[src/rtl/rca.sv]
// ============================================================================
// Module   : rca
// Brief    : Registered WIDTH-bit ripple-carry adder, {co,s} = a + b + ci.
//            Define RCA_INREG_EN to add an input register stage (latency 2).
// Revision : 1.0 - initial release
// ============================================================================
`default_nettype none

module rca #(
  parameter int WIDTH = 4
) (
  input  logic             clk,
  input  logic             rst,
  input  logic             en,
  input  logic [WIDTH-1:0] a,
  input  logic [WIDTH-1:0] b,
  input  logic             ci,
  output logic [WIDTH-1:0] s,
  output logic             co
);

  logic [WIDTH-1:0] w_a;
  logic [WIDTH-1:0] w_b;
  logic             w_ci;

`ifdef RCA_INREG_EN
  logic [WIDTH-1:0] r_a;
  logic [WIDTH-1:0] r_b;
  logic             r_ci;

  // en freezes this stage together with the output stage
  always_ff @(posedge clk or posedge rst) begin
    if (rst) begin
      r_a  <= '0;
      r_b  <= '0;
      r_ci <= 1'b0;
    end else if (en) begin
      r_a  <= a;
      r_b  <= b;
      r_ci <= ci;
    end
  end

  assign w_a  = r_a;
  assign w_b  = r_b;
  assign w_ci = r_ci;
`else
  assign w_a  = a;
  assign w_b  = b;
  assign w_ci = ci;
`endif

  logic [WIDTH:0]   w_c;
  logic [WIDTH-1:0] w_sum;

  assign w_c[0] = w_ci;

  for (genvar i = 0; i < WIDTH; i++) begin : g_fa
    assign w_sum[i]  = w_a[i] ^ w_b[i] ^ w_c[i];
    assign w_c[i+1]  = (w_a[i] & w_b[i]) | (w_c[i] & (w_a[i] ^ w_b[i]));
  end

  logic [WIDTH-1:0] r_s;
  logic             r_co;

  always_ff @(posedge clk or posedge rst) begin
    if (rst) begin
      r_s  <= '0;
      r_co <= 1'b0;
    end else if (en) begin
      r_s  <= w_sum;
      r_co <= w_c[WIDTH];
    end
  end

  assign s  = r_s;
  assign co = r_co;

endmodule

`default_nettype wire

[config.mk]
export PLATFORM = ihp-sg13g2
export DESIGN_NAME = rca
export DESIGN_NICKNAME = d
export VERILOG_FILES = /design/src/rtl/rca.sv
export SDC_FILE = /design/constraint.sdc
export NUM_CORES = 1
export LEC_CHECK = 0
export BUFFER_PORTS_ARGS = -buffer_cell sg13g2_buf_2
export CAP_MARGIN = 0
export CORE_AREA = 30 30 93 96
export DETAILED_ROUTE_END_ITERATION = 16
export DIE_AREA = 0 0 123 126
export PLACE_DENSITY = 0.31
export SLEW_MARGIN = 40
export SYNTH_ARGS = -nofsm -noshare
export SYNTH_HDL_FRONTEND = slang
export SYNTH_SLANG_ARGS = --single-unit
[constraint.sdc]
create_clock -name clk -period 0.8 [get_ports clk]
set_input_delay 0.16 -clock clk [delete_from_list [all_inputs] [get_ports clk]]
set_output_delay 0.16 -clock clk [all_outputs]
set_load 0.02 [all_outputs]
[ihp-sg13g2_excerpts/config.mk]
# Excerpt of ihp-sg13g2/config.mk
# A value set with ?= is a default, which the design's own settings replace.
export DONT_USE_CELLS += \
sg13g2_lgcp_1 \
sg13g2_sighold \
sg13g2_slgcp_1 \
sg13g2_dfrbp_2
export IO_PLACER_V ?= Metal2
export IO_PLACER_H ?= Metal3
export MIN_ROUTING_LAYER    ?= Metal2
export MAX_ROUTING_LAYER    ?= Metal5
[ihp-sg13g2_excerpts/tech.lef]
# Excerpt of ihp-sg13g2/lef/sg13g2_tech.lef
LAYER Metal2
  TYPE ROUTING ;
  DIRECTION VERTICAL ;
  PITCH 0.48 ;
  WIDTH 0.20 ;
END Metal2
LAYER Metal3
  TYPE ROUTING ;
  DIRECTION HORIZONTAL ;
  PITCH 0.42 ;
  WIDTH 0.20 ;
END Metal3
LAYER Metal4
  TYPE ROUTING ;
  DIRECTION VERTICAL ;
  PITCH 0.48 ;
  WIDTH 0.20 ;
END Metal4
LAYER Metal5
  TYPE ROUTING ;
  DIRECTION HORIZONTAL ;
  PITCH 0.42 ;
  WIDTH 0.20 ;
END Metal5
# Excerpt of ihp-sg13g2/lef/sg13g2_stdcell.lef
SITE CoreSite
  CLASS CORE ;
  SIZE 0.48 BY 3.78 ;
END CoreSite
[ihp-sg13g2_excerpts/setRC.tcl]
# Excerpt of ihp-sg13g2/setRC.tcl
# kohm/um and pF/um, for estimates until the routed wires are extracted.
set_layer_rc -layer Metal2 -resistance 2.53519E-03 -capacitance 1.69121E-04
set_layer_rc -layer Metal3 -resistance 1.54329E-03 -capacitance 1.82832E-04
set_layer_rc -layer Metal4 -resistance 6.31424E-04 -capacitance 1.66454E-04
set_layer_rc -layer Metal5 -resistance 6.84051E-04 -capacitance 8.57431E-05
set_wire_rc -signal -resistance 2.07259E-03 -capacitance 1.73072E-04
set_wire_rc -clock -resistance 2.48603E-03 -capacitance 1.44812E-04
[ihp-sg13g2_excerpts/cells.lib]
/* Parts of the Liberty data used for synthesis and timing (excerpt, values as in the source). It
   holds, for a selection of cell families, the type with the most total area after synthesis of run
   1. Some cells of the worst setup path after synthesis of run 1 are included. Delay tables are
   given for some arcs of that path, cut to the rows and columns near its slews and loads. Where
   several tables fit an arc's edges, the slowest sets its delay; tables that set no delay on this
   path are left out. Other cells, attributes and tables are omitted. */
/* ihp-sg13g2/lib/sg13g2_stdcell_typ_1p20V_25C.lib */
library (sg13g2_stdcell_typ_1p20V_25C) {
  delay_model : table_lookup;
  capacitive_load_unit (1,pf);
  leakage_power_unit : "1pW";
  time_unit : "1ns";
  voltage_unit : "1V";
  nom_temperature : 25;
  nom_voltage : 1.2;
  operating_conditions (sg13g2_stdcell_typ_1p20V_25C) {
    process : 1;
    temperature : 25;
    voltage : 1.2;
  }
  lu_table_template (TIMING_DELAY_7x7ds1) {
    variable_1 : input_net_transition;
    variable_2 : total_output_net_capacitance;
  }
  cell (sg13g2_a21o_1) {
    area : 12.7008;
    pin (X) {
      direction : "output";
      function : "((A1*A2)+B1)";
      max_capacitance : 0.3;
      timing () {
        related_pin : "B1";
        timing_sense : positive_unate;
        timing_type : combinational;
        when : "(A1 * !A2)";
        cell_fall (TIMING_DELAY_7x7ds1) {
          index_1 ("0.0186, 0.0966");
          index_2 ("0.001, 0.0234, 0.039");
          values ( \
            "0.0901402, 0.154753, 0.190701", \
            "0.12255, 0.187535, 0.223801" \
          );
        }
      }
    }
    pin (A1) {
      direction : "input";
      capacitance : 0.00271758;
    }
    pin (A2) {
      direction : "input";
      capacitance : 0.00280734;
    }
    pin (B1) {
      direction : "input";
      capacitance : 0.00263163;
    }
  }
  cell (sg13g2_a22oi_1) {
    area : 10.8486;
    cell_leakage_power : 138.865;
    pin (Y) {
      direction : "output";
      function : "!((A1*A2)+(B1*B2))";
      max_capacitance : 0.3;
    }
    pin (A1) {
      direction : "input";
      capacitance : 0.00310361;
    }
    pin (A2) {
      direction : "input";
      capacitance : 0.00309569;
    }
    pin (B1) {
      direction : "input";
      capacitance : 0.00303787;
    }
    pin (B2) {
      direction : "input";
      capacitance : 0.00301539;
    }
  }
  cell (sg13g2_dfrbpq_1) {
    area : 48.9888;
    cell_leakage_power : 510.516;
    pin (Q) {
      direction : "output";
      function : "IQ";
      max_capacitance : 0.3;
    }
    pin (CLK) {
      direction : "input";
      capacitance : 0.00276968;
    }
    pin (D) {
      direction : "input";
      capacitance : 0.00141962;
    }
    pin (RESET_B) {
      direction : "input";
      capacitance : 0.00508666;
    }
    ff (IQ,IQN) {
      clear : "RESET_B'";
      clocked_on : "CLK";
      next_state : "D";
    }
  }
  cell (sg13g2_nand3_1) {
    area : 9.072;
    pin (Y) {
      direction : "output";
      function : "!(A*B*C)";
      max_capacitance : 0.3;
      timing () {
        related_pin : "B";
        timing_sense : negative_unate;
        timing_type : combinational;
        cell_rise (TIMING_DELAY_7x7ds1) {
          index_1 ("0.0186, 0.0966, 0.174");
          index_2 ("0.001, 0.0234");
          values ( \
            "0.0295372, 0.0930953", \
            "0.057047, 0.136423", \
            "0.0721303, 0.171405" \
          );
        }
      }
    }
    pin (A) {
      direction : "input";
      capacitance : 0.00287977;
    }
    pin (B) {
      direction : "input";
      capacitance : 0.00300949;
    }
    pin (C) {
      direction : "input";
      capacitance : 0.00297917;
    }
  }
  cell (sg13g2_or3_1) {
    area : 12.7008;
    pin (X) {
      direction : "output";
      function : "(A+B+C)";
      max_capacitance : 0.3;
      timing () {
        related_pin : "B";
        timing_sense : positive_unate;
        timing_type : combinational;
        cell_fall (TIMING_DELAY_7x7ds1) {
          index_1 ("0.0186, 0.0966");
          index_2 ("0.001, 0.0234, 0.039");
          values ( \
            "0.128107, 0.203094, 0.240933", \
            "0.156272, 0.231527, 0.269774" \
          );
        }
      }
    }
    pin (A) {
      direction : "input";
      capacitance : 0.00259423;
    }
    pin (B) {
      direction : "input";
      capacitance : 0.00252763;
    }
    pin (C) {
      direction : "input";
      capacitance : 0.00240308;
    }
  }
  cell (sg13g2_xnor2_1) {
    area : 14.5152;
    cell_leakage_power : 194.767;
    pin (Y) {
      direction : "output";
      function : "!(A^B)";
      max_capacitance : 0.3;
    }
    pin (A) {
      direction : "input";
      capacitance : 0.00562179;
    }
    pin (B) {
      direction : "input";
      capacitance : 0.00508831;
    }
  }
  cell (sg13g2_xor2_1) {
    area : 14.5152;
    pin (X) {
      direction : "output";
      function : "(A^B)";
      max_capacitance : 0.3;
      timing () {
        related_pin : "A";
        timing_sense : positive_unate;
        timing_type : combinational;
        when : "!B";
        cell_fall (TIMING_DELAY_7x7ds1) {
          index_1 ("0.0186, 0.0966, 0.174");
          index_2 ("0.001, 0.0234");
          values ( \
            "0.0876569, 0.14919", \
            "0.116582, 0.179129", \
            "0.136023, 0.200303" \
          );
        }
      }
    }
    pin (A) {
      direction : "input";
      capacitance : 0.00574527;
    }
    pin (B) {
      direction : "input";
      capacitance : 0.00513561;
    }
  }
}
# The excerpt's cells in the synthesized netlist of run 1

Cells by type:

| cell type                     | number | total area (µm²) |
|---|---|---|
| dfrbpq_1                      | 5      | 244.9 |
| xnor2_1                       | 4      | 58.1 |
| a22oi_1                       | 4      | 43.4 |
| xor2_1                        | 2      | 29.0 |
| or3_1                         | 2      | 25.4 |
| nand3_1                       | 2      | 18.1 |
| a21o_1                        | 1      | 12.7 |
| types not in the excerpt (10) | 21     | 206.8 |
| all cells                     | 41     | 638.5 |

# Cell delays on the worst setup path before layout of run 1

No wires, ideal clock.

Path type: input-to-reg
Input arrival: 0.1600 ns

Arcs:

| cell type | arc     | edges        | slew at the input (ns) | fanout | load (pF) | cell delay (ns) |
|---|---|---|---|---|---|---|
| xor2_1    | A -> X  | fall -> fall | 0.0000                 | 3      | 0.0083    | 0.1008 |
| or3_1     | B -> X  | fall -> fall | 0.0660                 | 1      | 0.0026    | 0.1505 |
| a21o_1    | B1 -> X | fall -> fall | 0.0331                 | 1      | 0.0029    | 0.1017 |
| nand3_1   | B -> Y  | fall -> rise | 0.0276                 | 1      | 0.0014    | 0.0339 |

Data arrival time: 0.5468 ns
Required time: 0.6803 ns
Path slack: 0.1335 ns

==> results of run 1 <==
==> logic make-up after synthesis <==
| kind of cell | synth area share |
|---|---|
| and+or+nand+nor | 0.253 |
| AOI/OAI and AO/OA | 0.153 |
| xor gates and xnor gates | 0.136 |
| DFF | 0.384 |
| muxes | 0.0568 |
| buffers and inverters | 0.0170 |
==> worst max path at each step <==
stage          slack (ps)  from   end  depth (start not counted)
2_1_floorplan         130  a[3]  s[3]                          4
3_3_place_gp            9    ci  s[3]                          5
3_5_place_dp           30    ci  s[3]                          5
4_1_cts               180    ci  s[3]                          5
5_1_grt               110    ci  s[2]                          5
6_report              180    ci  s[3]                          5
==> final cells by class <==
type | count | area, sq um | share of cell area
sequential | 5 | 245 | 0.295
clock buffer | 3 | 27.2 | 0.0328
multi-input combinational | 34 | 383 | 0.461
timing repair buffer | 18 | 160 | 0.192
inverter | 2 | 10.9 | 0.0131
clock inverter | 1 | 5.44 | 0.00655
==> worst reg2reg max path: cells and delay by family, from the launching register on <==
family           cells  stage delay (ps)
flip-flops           1              180
AND/OR/NAND/NOR      1               90
AO/OA/AOI/OAI        1               90
==> cells in the final DEF, fill, tap and decap left out <==
| cell | n |
|---|---|
| a21o_1 | 1 |
| a21oi_2 | 1 |
| a22oi_1 | 4 |
| and2_1 | 2 |
| buf_1 | 2 |
| buf_2 | 19 |
| dfrbpq_1 | 5 |
| inv_1 | 3 |
| mux2_1 | 2 |
| nand2_1 | 2 |
| nand3_1 | 2 |
| nand3b_1 | 1 |
| nand4_1 | 2 |
| nor2_1 | 4 |
| nor2_2 | 2 |
| o21ai_1 | 3 |
| or3_1 | 2 |
| xnor2_1 | 4 |
| xor2_1 | 2 |
==> flip-flops by register name, summed over array words and instances (netlist names) <==
register and count:
s 4, co 1
==> per-stage QoR <==
stage | setup WS, ps | total power, mW | cells | instance area, sq um
2_1_floorplan | 133 | 0.503 | 41 | 639
3_3_place_gp | 8.55 | 0.596 | 59 | 798
3_5_place_dp | 25.6 | 0.594 | 59 | 798
4_1_cts | 177 | 0.735 | 63 | 831
5_1_grt | 113 | 0.767 | 63 | 831
6_report | 176 | 0.721 | 63 | 831
==> where the power goes <==
group	switching, mW	internal (mW)	total [mW]
clock	0.0629	0.0772	0.140
combinational	0.0924	0.0835	0.176
sequential	0.0141	0.391	0.405
==> layer usage <==
metal	global-route usage	wire [um]	vias up
Metal1	-	-	193
Metal2	0.0457	981	141
Metal3	0.0209	665	0
Metal4	0	0	0
Metal5	0	0	-
==> metrics.csv, run 1 <==
metric;value;unit
layout-drive-gt1-share;0.349;
synth_cell_types;17;
cp.buffers_inverters;1;
port_buffers;16;
slew_headroom;0.945;
outcome;finished, final reports clean;
path_max_fanout;3;
num_antenna_cells;0;
vias;334;
pin_count;17;
drv_fanout;0;
seq_area_frac_synth;0.384;
drc;0;
grt_pass1_vias;382;
rsz0062_at_grt;no;
worst_pin_slew;139;ps
yosysWarnings;1;
max-cap-violations;0;
peakVddDrop;2590;uV
yosysMostFrequentCell;dfrbpq_1;
r2r_start;s[3];
grt_max_degree;6;
syn_avg_cell_area;15.6;sq um
drtPass1Iterations;4;
ys.flop_type;dfrbpq_1;
critical-path-top-delay-family;simple AND/OR/NAND/NOR gates;
fillCellCount;304;
wirelength;1650;um
grt_first_pass_wirelength;2510;um
vias_per_cell;5.30;
synth_fp_nets;53;
worstPathArrival;650;ps
path_clk_slew;40;ps
clock_path_buffers;2;
clk_latency;140;ps
synth_area;639;sq um
crit_path_end_kind;flop;
cts_num_sinks;5;
synthToLayoutAreaGrowth;30.1;%
grt.total_usage;0.0158;
crit_path_start_kind;primary input;
synth_top_area_share;0.384;
gp_congestion;0.502;
cpPeakStageDelay;180;ps
r2r_setup_slack;320;ps
htree_levels;1;
initial_utilization;0.159;
r2r_end;s[3];
pwr_density_cell;868;nW/um^2
ys_top_cells_by_area;dfrbpq_1 (38%), xnor2_1 (9.1%), a22oi_1 (6.8%);
rows;17;
drt_iter0_drc;18;
die-area;15500;sq um
cts_setup_buffers;0;
hold_depth;3;
path_cells;buf_2 > a21oi_2 > or3_1 > a21o_1 > nand3_1;
min-delay-start;en;
hold_slack;213;ps
wl_per_cell;26.1;um
nNetsFinal;76;
synth_top_area_cell;dfrbpq_1;
syn-instance-count;41;
min_period_over_period;0.779;
core-area;4010;sq um
min_period;624;ps
yosys-top-cells-count;dfrbpq_1 (5), a22oi_1 (4), nor2_1 (4), xnor2_1 (4), o21ai_1 (3);
finalMaxSlewViolations;0;
cts_tree;done;
tns;0;ps
hold_end;co;
antenna_found_initial;0;
reg2reg_depth;2;
cts_resized;0;
min_path_type;primary input to flop;
dp_hpwl;1470;um
cellLeakagePower;199;nW
die_height;126;um
fmaxAchievable;1.60;GHz
cts_buffers;3;
dieWidth;123;um
ant_nets;0;
crit_type;primary input to flop;
taps;0;
final_hold_viol_count;0;
final_util;0.207;
cp.required;820;ps
cts-root-buf;buf_2;
finalSetupViolations;0;
synth_seq_cells;5;
overflow;0;
fin_worst_skew;0;ps
ctsHoldBuffers;0;
cp_slowest_cell;or3_1;
(Power assumes the default switching activity.)
==> run 2, diff against run 1 <==
ABC_AREA = 1   (was unset)
PLACE_DENSITY = 0.3   (was 0.31)
==> metrics.csv, run 2 <==
metric;value;unit
pwr_density_cell;869;nW/um^2
grt_max_degree;9;
yosysWarnings;1;
clk_latency;140;ps
nNetsFinal;78;
finalSetupViolations;0;
syn_avg_cell_area;14.5;sq um
taps;0;
antenna_found_initial;0;
power;0.683;mW
grt_pass1_vias;322;
synth_cell_types;14;
cts_tree;done;
gp_congestion;0.485;
die-area;15500;sq um
highest_layer;Metal3;
finalNonFillerCells;65;
dieWidth;123;um
ys_top_cells_by_area;dfrbpq_1 (43%), nand2_1 (7.7%), nand2_2 (7.7%);
synth_area;564;sq um
grt_first_pass_wirelength;2100;um
worst_pin_slew;141;ps
synth_top_area_cell;dfrbpq_1;
stdcell_area;786;sq um
cp.depth;10;
synth_fp_nets;51;
clock_path_buffers;2;
final_util;0.196;
crit_path_end_kind;flop;
rows;17;
slew_headroom;0.944;
initial_utilization;0.141;
reg2reg_depth;2;
syn-instance-count;39;
r2r_end;co;
fmaxAchievable;1.46;GHz
final_cell_mix;buf_2 (19), nand2_1 (6), buf_1 (6);
wl_per_cell;20.9;um
min_period;683;ps
drv_fanout;0;
die_height;126;um
vias;293;
cts_buffers;3;
crit_top_cell;nand2_2;
cts_setup_buffers;0;
dp_hpwl;1200;um
synth_top_area_share;0.434;
yosys-top-cells-count;nand2_1 (6), dfrbpq_1 (5), a21oi_1 (4), inv_1 (4), nand2_2 (4);
drc;0;
cp.buffers_inverters;1;
fin_worst_skew;0;ps
crit_path_start_kind;primary input;
placed_area;753;sq um
cts_num_sinks;5;
overflow;0;
hold_end;s[2];
worstPathArrival;710;ps
core-area;4010;sq um
min-delay-start;en;
port_buffers;16;
cp.required;830;ps
metal3_length;604;um
ys.flop_type;dfrbpq_1;
critical-path-top-delay-family;simple AND/OR/NAND/NOR gates;
synth_seq_cells;5;
min_period_over_period;0.854;
dr_wl_metal4;0;um
wl_metal2;754;um
cellLeakagePower;201;nW
drt_iter0_drc;7;
path_cells;buf_2 > nor2_2 > o21ai_1 > nand2_1 > nand2_2 > nand2_2 > nand2_2 > nand2_2 > nand3_1 > nand2_1;
ctsHoldBuffers;0;
grt.total_usage;0.0136;
finalMaxSlewViolations;0;
ant_nets;0;
min_path_type;primary input to flop;
wirelength;1360;um
path_max_fanout;2;
rsz0062_at_grt;no;
dp_cells;61;
num_antenna_cells;0;
htree_levels;1;
peakVddDrop;795;uV
largest_reg_flops;4;
max-cap-violations;0;
cp_slowest_cell;o21ai_1;
fillCellCount;306;
cpPeakStageDelay;100;ps
cts_resized;0;
pin_count;17;
yosysMostFrequentCell;nand2_1;
final_common_cell;buf_2;
crit_type;primary input to flop;
drtPass1Iterations;2;
tns;0;ps
final_hold_viol_count;0;
hold_depth;2;
outcome;finished, final reports clean;
layout-drive-gt1-share;0.385;
vias_per_cell;4.51;
path_clk_slew;40;ps
seq_area_frac_synth;0.434;
synthToLayoutAreaGrowth;39.2;%
r2r_start;co;
r2r_setup_slack;390;ps
cts-root-buf;buf_2;
==> run 2: cell count changes after synthesis, moves of 3 or more <==
cell	before	now
a21oi_1	0	4
a22oi_1	4	1
nand2_1	2	6
nand2_2	0	4
==> run 2: metal layers <==
metal	vias to the layer above	track usage
Metal5	-	0
Metal4	0	0
Metal3	0	0.0227
Metal2	115	0.0329
Metal1	178	-
==> run 2: area by class of cell <==
type / instances / area, sq um / area share
Timing Repair Buffer: 22 / 189 / 0.240
Inverter: 5 / 29.0 / 0.0370
Clock buffer: 3 / 27.2 / 0.0346
Clock inverter: 1 / 5.44 / 0.00693
Multi-Input combinational cell: 29 / 290 / 0.370
Sequential cell: 5 / 245 / 0.312
==> run 2: cells by family (layout without fill, tap and decap cells) <==
kind of cell              Yosys count  in the layout  share of synthesized area
and+or+nand+nor                    17             17                      0.260
AOI/OAI and AO/OA                   6              6                     0.0996
xor gates and xnor gates            6              6                      0.154
DFF                                 5              5                      0.434
buffers and inverters               5             31                     0.0515
==> run 2: report_power, final <==
part / internal, mW / switching [mW]
clock: 0.0772 / 0.0618
combinational: 0.0718 / 0.0835
sequential: 0.377 / 0.0110
==> run 2: stage by stage <==
step                hold slack, ps  setup slack, ps
floorplan                      236             54.6
global placement               296            -39.6
detailed placement             288            -44.8
CTS                            217              112
global route                   224             49.6
finish                         217              117
==> run 2: how the worst max path moves through the flow <==
stage / from / endpoint
floorplan: ci / s[3]
global placement: a[0] / s[3]
detailed placement: a[0] / s[3]
CTS: a[0] / s[3]
global route: a[0] / s[3]
finish: a[0] / s[3]
==> run 3, diff against run 2 <==
BUFFER_PORTS_ARGS = unset   (was -buffer_cell sg13g2_buf_2)
CTS_BUF_LIST = sg13g2_buf_8 sg13g2_buf_16   (was unset)
DONT_BUFFER_PORTS = 1   (was unset)
SLEW_MARGIN = 20   (was 40)
==> metrics.csv, run 3 (synthesis results as in run 2) <==
metric;value;unit
outcome;finished, final reports clean;
hold_slack;118;ps
clock_path_buffers;2;
min_period;652;ps
largest_reg_flops;4;
min_period_over_period;0.815;
dieWidth;123;um
min_path_type;primary input to flop;
reg2reg_depth;2;
vias_per_cell;5.07;
ant_nets;0;
pin_count;17;
cp.required;800;ps
dp_slack;11.2;ps
grt_pass1_vias;251;
vias;233;
combPwrFrac;0.089;
htree_levels;1;
drtPass1Iterations;2;
worstPathArrival;660;ps
num_antenna_cells;0;
fin_worst_skew;0;ps
rows;17;
cts_tree;done;
cts_buffers;3;
die-area;15500;sq um
cts_num_sinks;5;
core-area;4010;sq um
power_frac_clock;0.423;
final_common_cell;nand2_1;
metal3_length;571;um
cts-root-buf;buf_8;
worst_pin_slew;133;ps
cellLeakagePower;210;nW
path_clk_slew;20;ps
min-delay-start;en;
overflow;0;
grt_max_degree;9;
r2r_setup_slack;310;ps
finalMaxSlewViolations;0;
hold_end;s[1];
finalSetupViolations;0;
ctsHoldBuffers;0;
slew_headroom;0.947;
switching_power;0.163;mW
cts_resized;0;
max-cap-violations;0;
drc;0;
final_hold_viol_count;0;
grt.total_usage;0.0131;
drt_iter0_drc;6;
crit_path_end_kind;flop;
crit_type;primary input to flop;
power_frac_seq;0.488;
layout-drive-gt1-share;0.196;
tns;0;ps
path_max_fanout;2;
peakVddDrop;2280;uV
r2r_start;co;
gp_congestion;0.491;
die_height;126;um
final_cell_mix;nand2_1 (6), inv_1 (5), dfrbpq_1 (5);
setup_ws;148;ps
wl_per_cell;27.5;um
drv_fanout;0;
hold_depth;1;
dr_wl_metal4;0;um
grt_first_pass_wirelength;1820;um
synthToLayoutAreaGrowth;17.4;%
pwr_density_cell;1300;nW/um^2
rsz0062_at_grt;no;
nNetsFinal;59;
r2r_end;co;
cts_setup_buffers;0;
crit_path_start_kind;primary input;
antenna_found_initial;0;
port_buffers;0;
internal_power;0.694;mW
fmaxAchievable;1.53;GHz
clk_latency;120;ps
taps;0;
initial_utilization;0.141;
wirelength;1270;um
wl_metal2;696;um
switching_share;0.191;
## run 3: changes by cell type in the layout (fill, tap and decap cells not counted), sizes merged
cell and delta:
buf -19
## run 3: layout make-up
cell class | instances | area, sq um
clock buffer | 3 | 70.8
fill | 305 | 3350
multi-input combinational | 29 | 290
sequential | 5 | 245
timing repair buffer | 3 | 21.8
clock inverter | 1 | 5.44
inverter | 5 | 29.0
## run 3: worst max path at each step
stage	start	end	slack [ps]	cells after the start
2_1_floorplan	ci	s[3]	50	9
4_1_cts	ci	s[3]	140	9
3_5_place_dp	ci	s[3]	10	9
5_1_grt	ci	co	80	8
3_3_place_gp	ci	co	10	8
6_report	ci	s[3]	150	9
## run 3: power by group through the flow
stage	Clock, mW	Sequential, mW	Combinational [mW]
4_1_cts	0.368	0.425	0.0778
2_1_floorplan	0	0.413	0.0637
5_1_grt	0.380	0.427	0.0879
3_3_place_gp	0	0.427	0.0781
6_report	0.363	0.419	0.0766
3_5_place_dp	0	0.427	0.0773
## run 3: through the flow
stage	total power, mW	util	cell area, sq um	cells
after floorplan	0.477	-	564	39
after global placement	0.505	0.146	586	42
after detailed placement	0.504	0.146	586	42
after CTS	0.871	0.165	662	46
after global routing	0.896	0.165	662	46
final	0.858	0.165	662	46
## run 3: layer usage
metal / track usage / vias up / share of wire
Metal3: 0.0232 / 0 / 0.45
Metal2: 0.0299 / 94 / 0.55
Metal1: - / 139 / -
Metal5: 0 / - / 0
Metal4: 0 / 0 / 0
## run 3: critical path, stage by stage
cell and delay (ps):
inv_2 20, o21ai_1 110, nand2_1 80, nand2_2 50, nand2_2 60, nand2_2 40
nand2_2 50, nand3_1 40, nand2_1 40
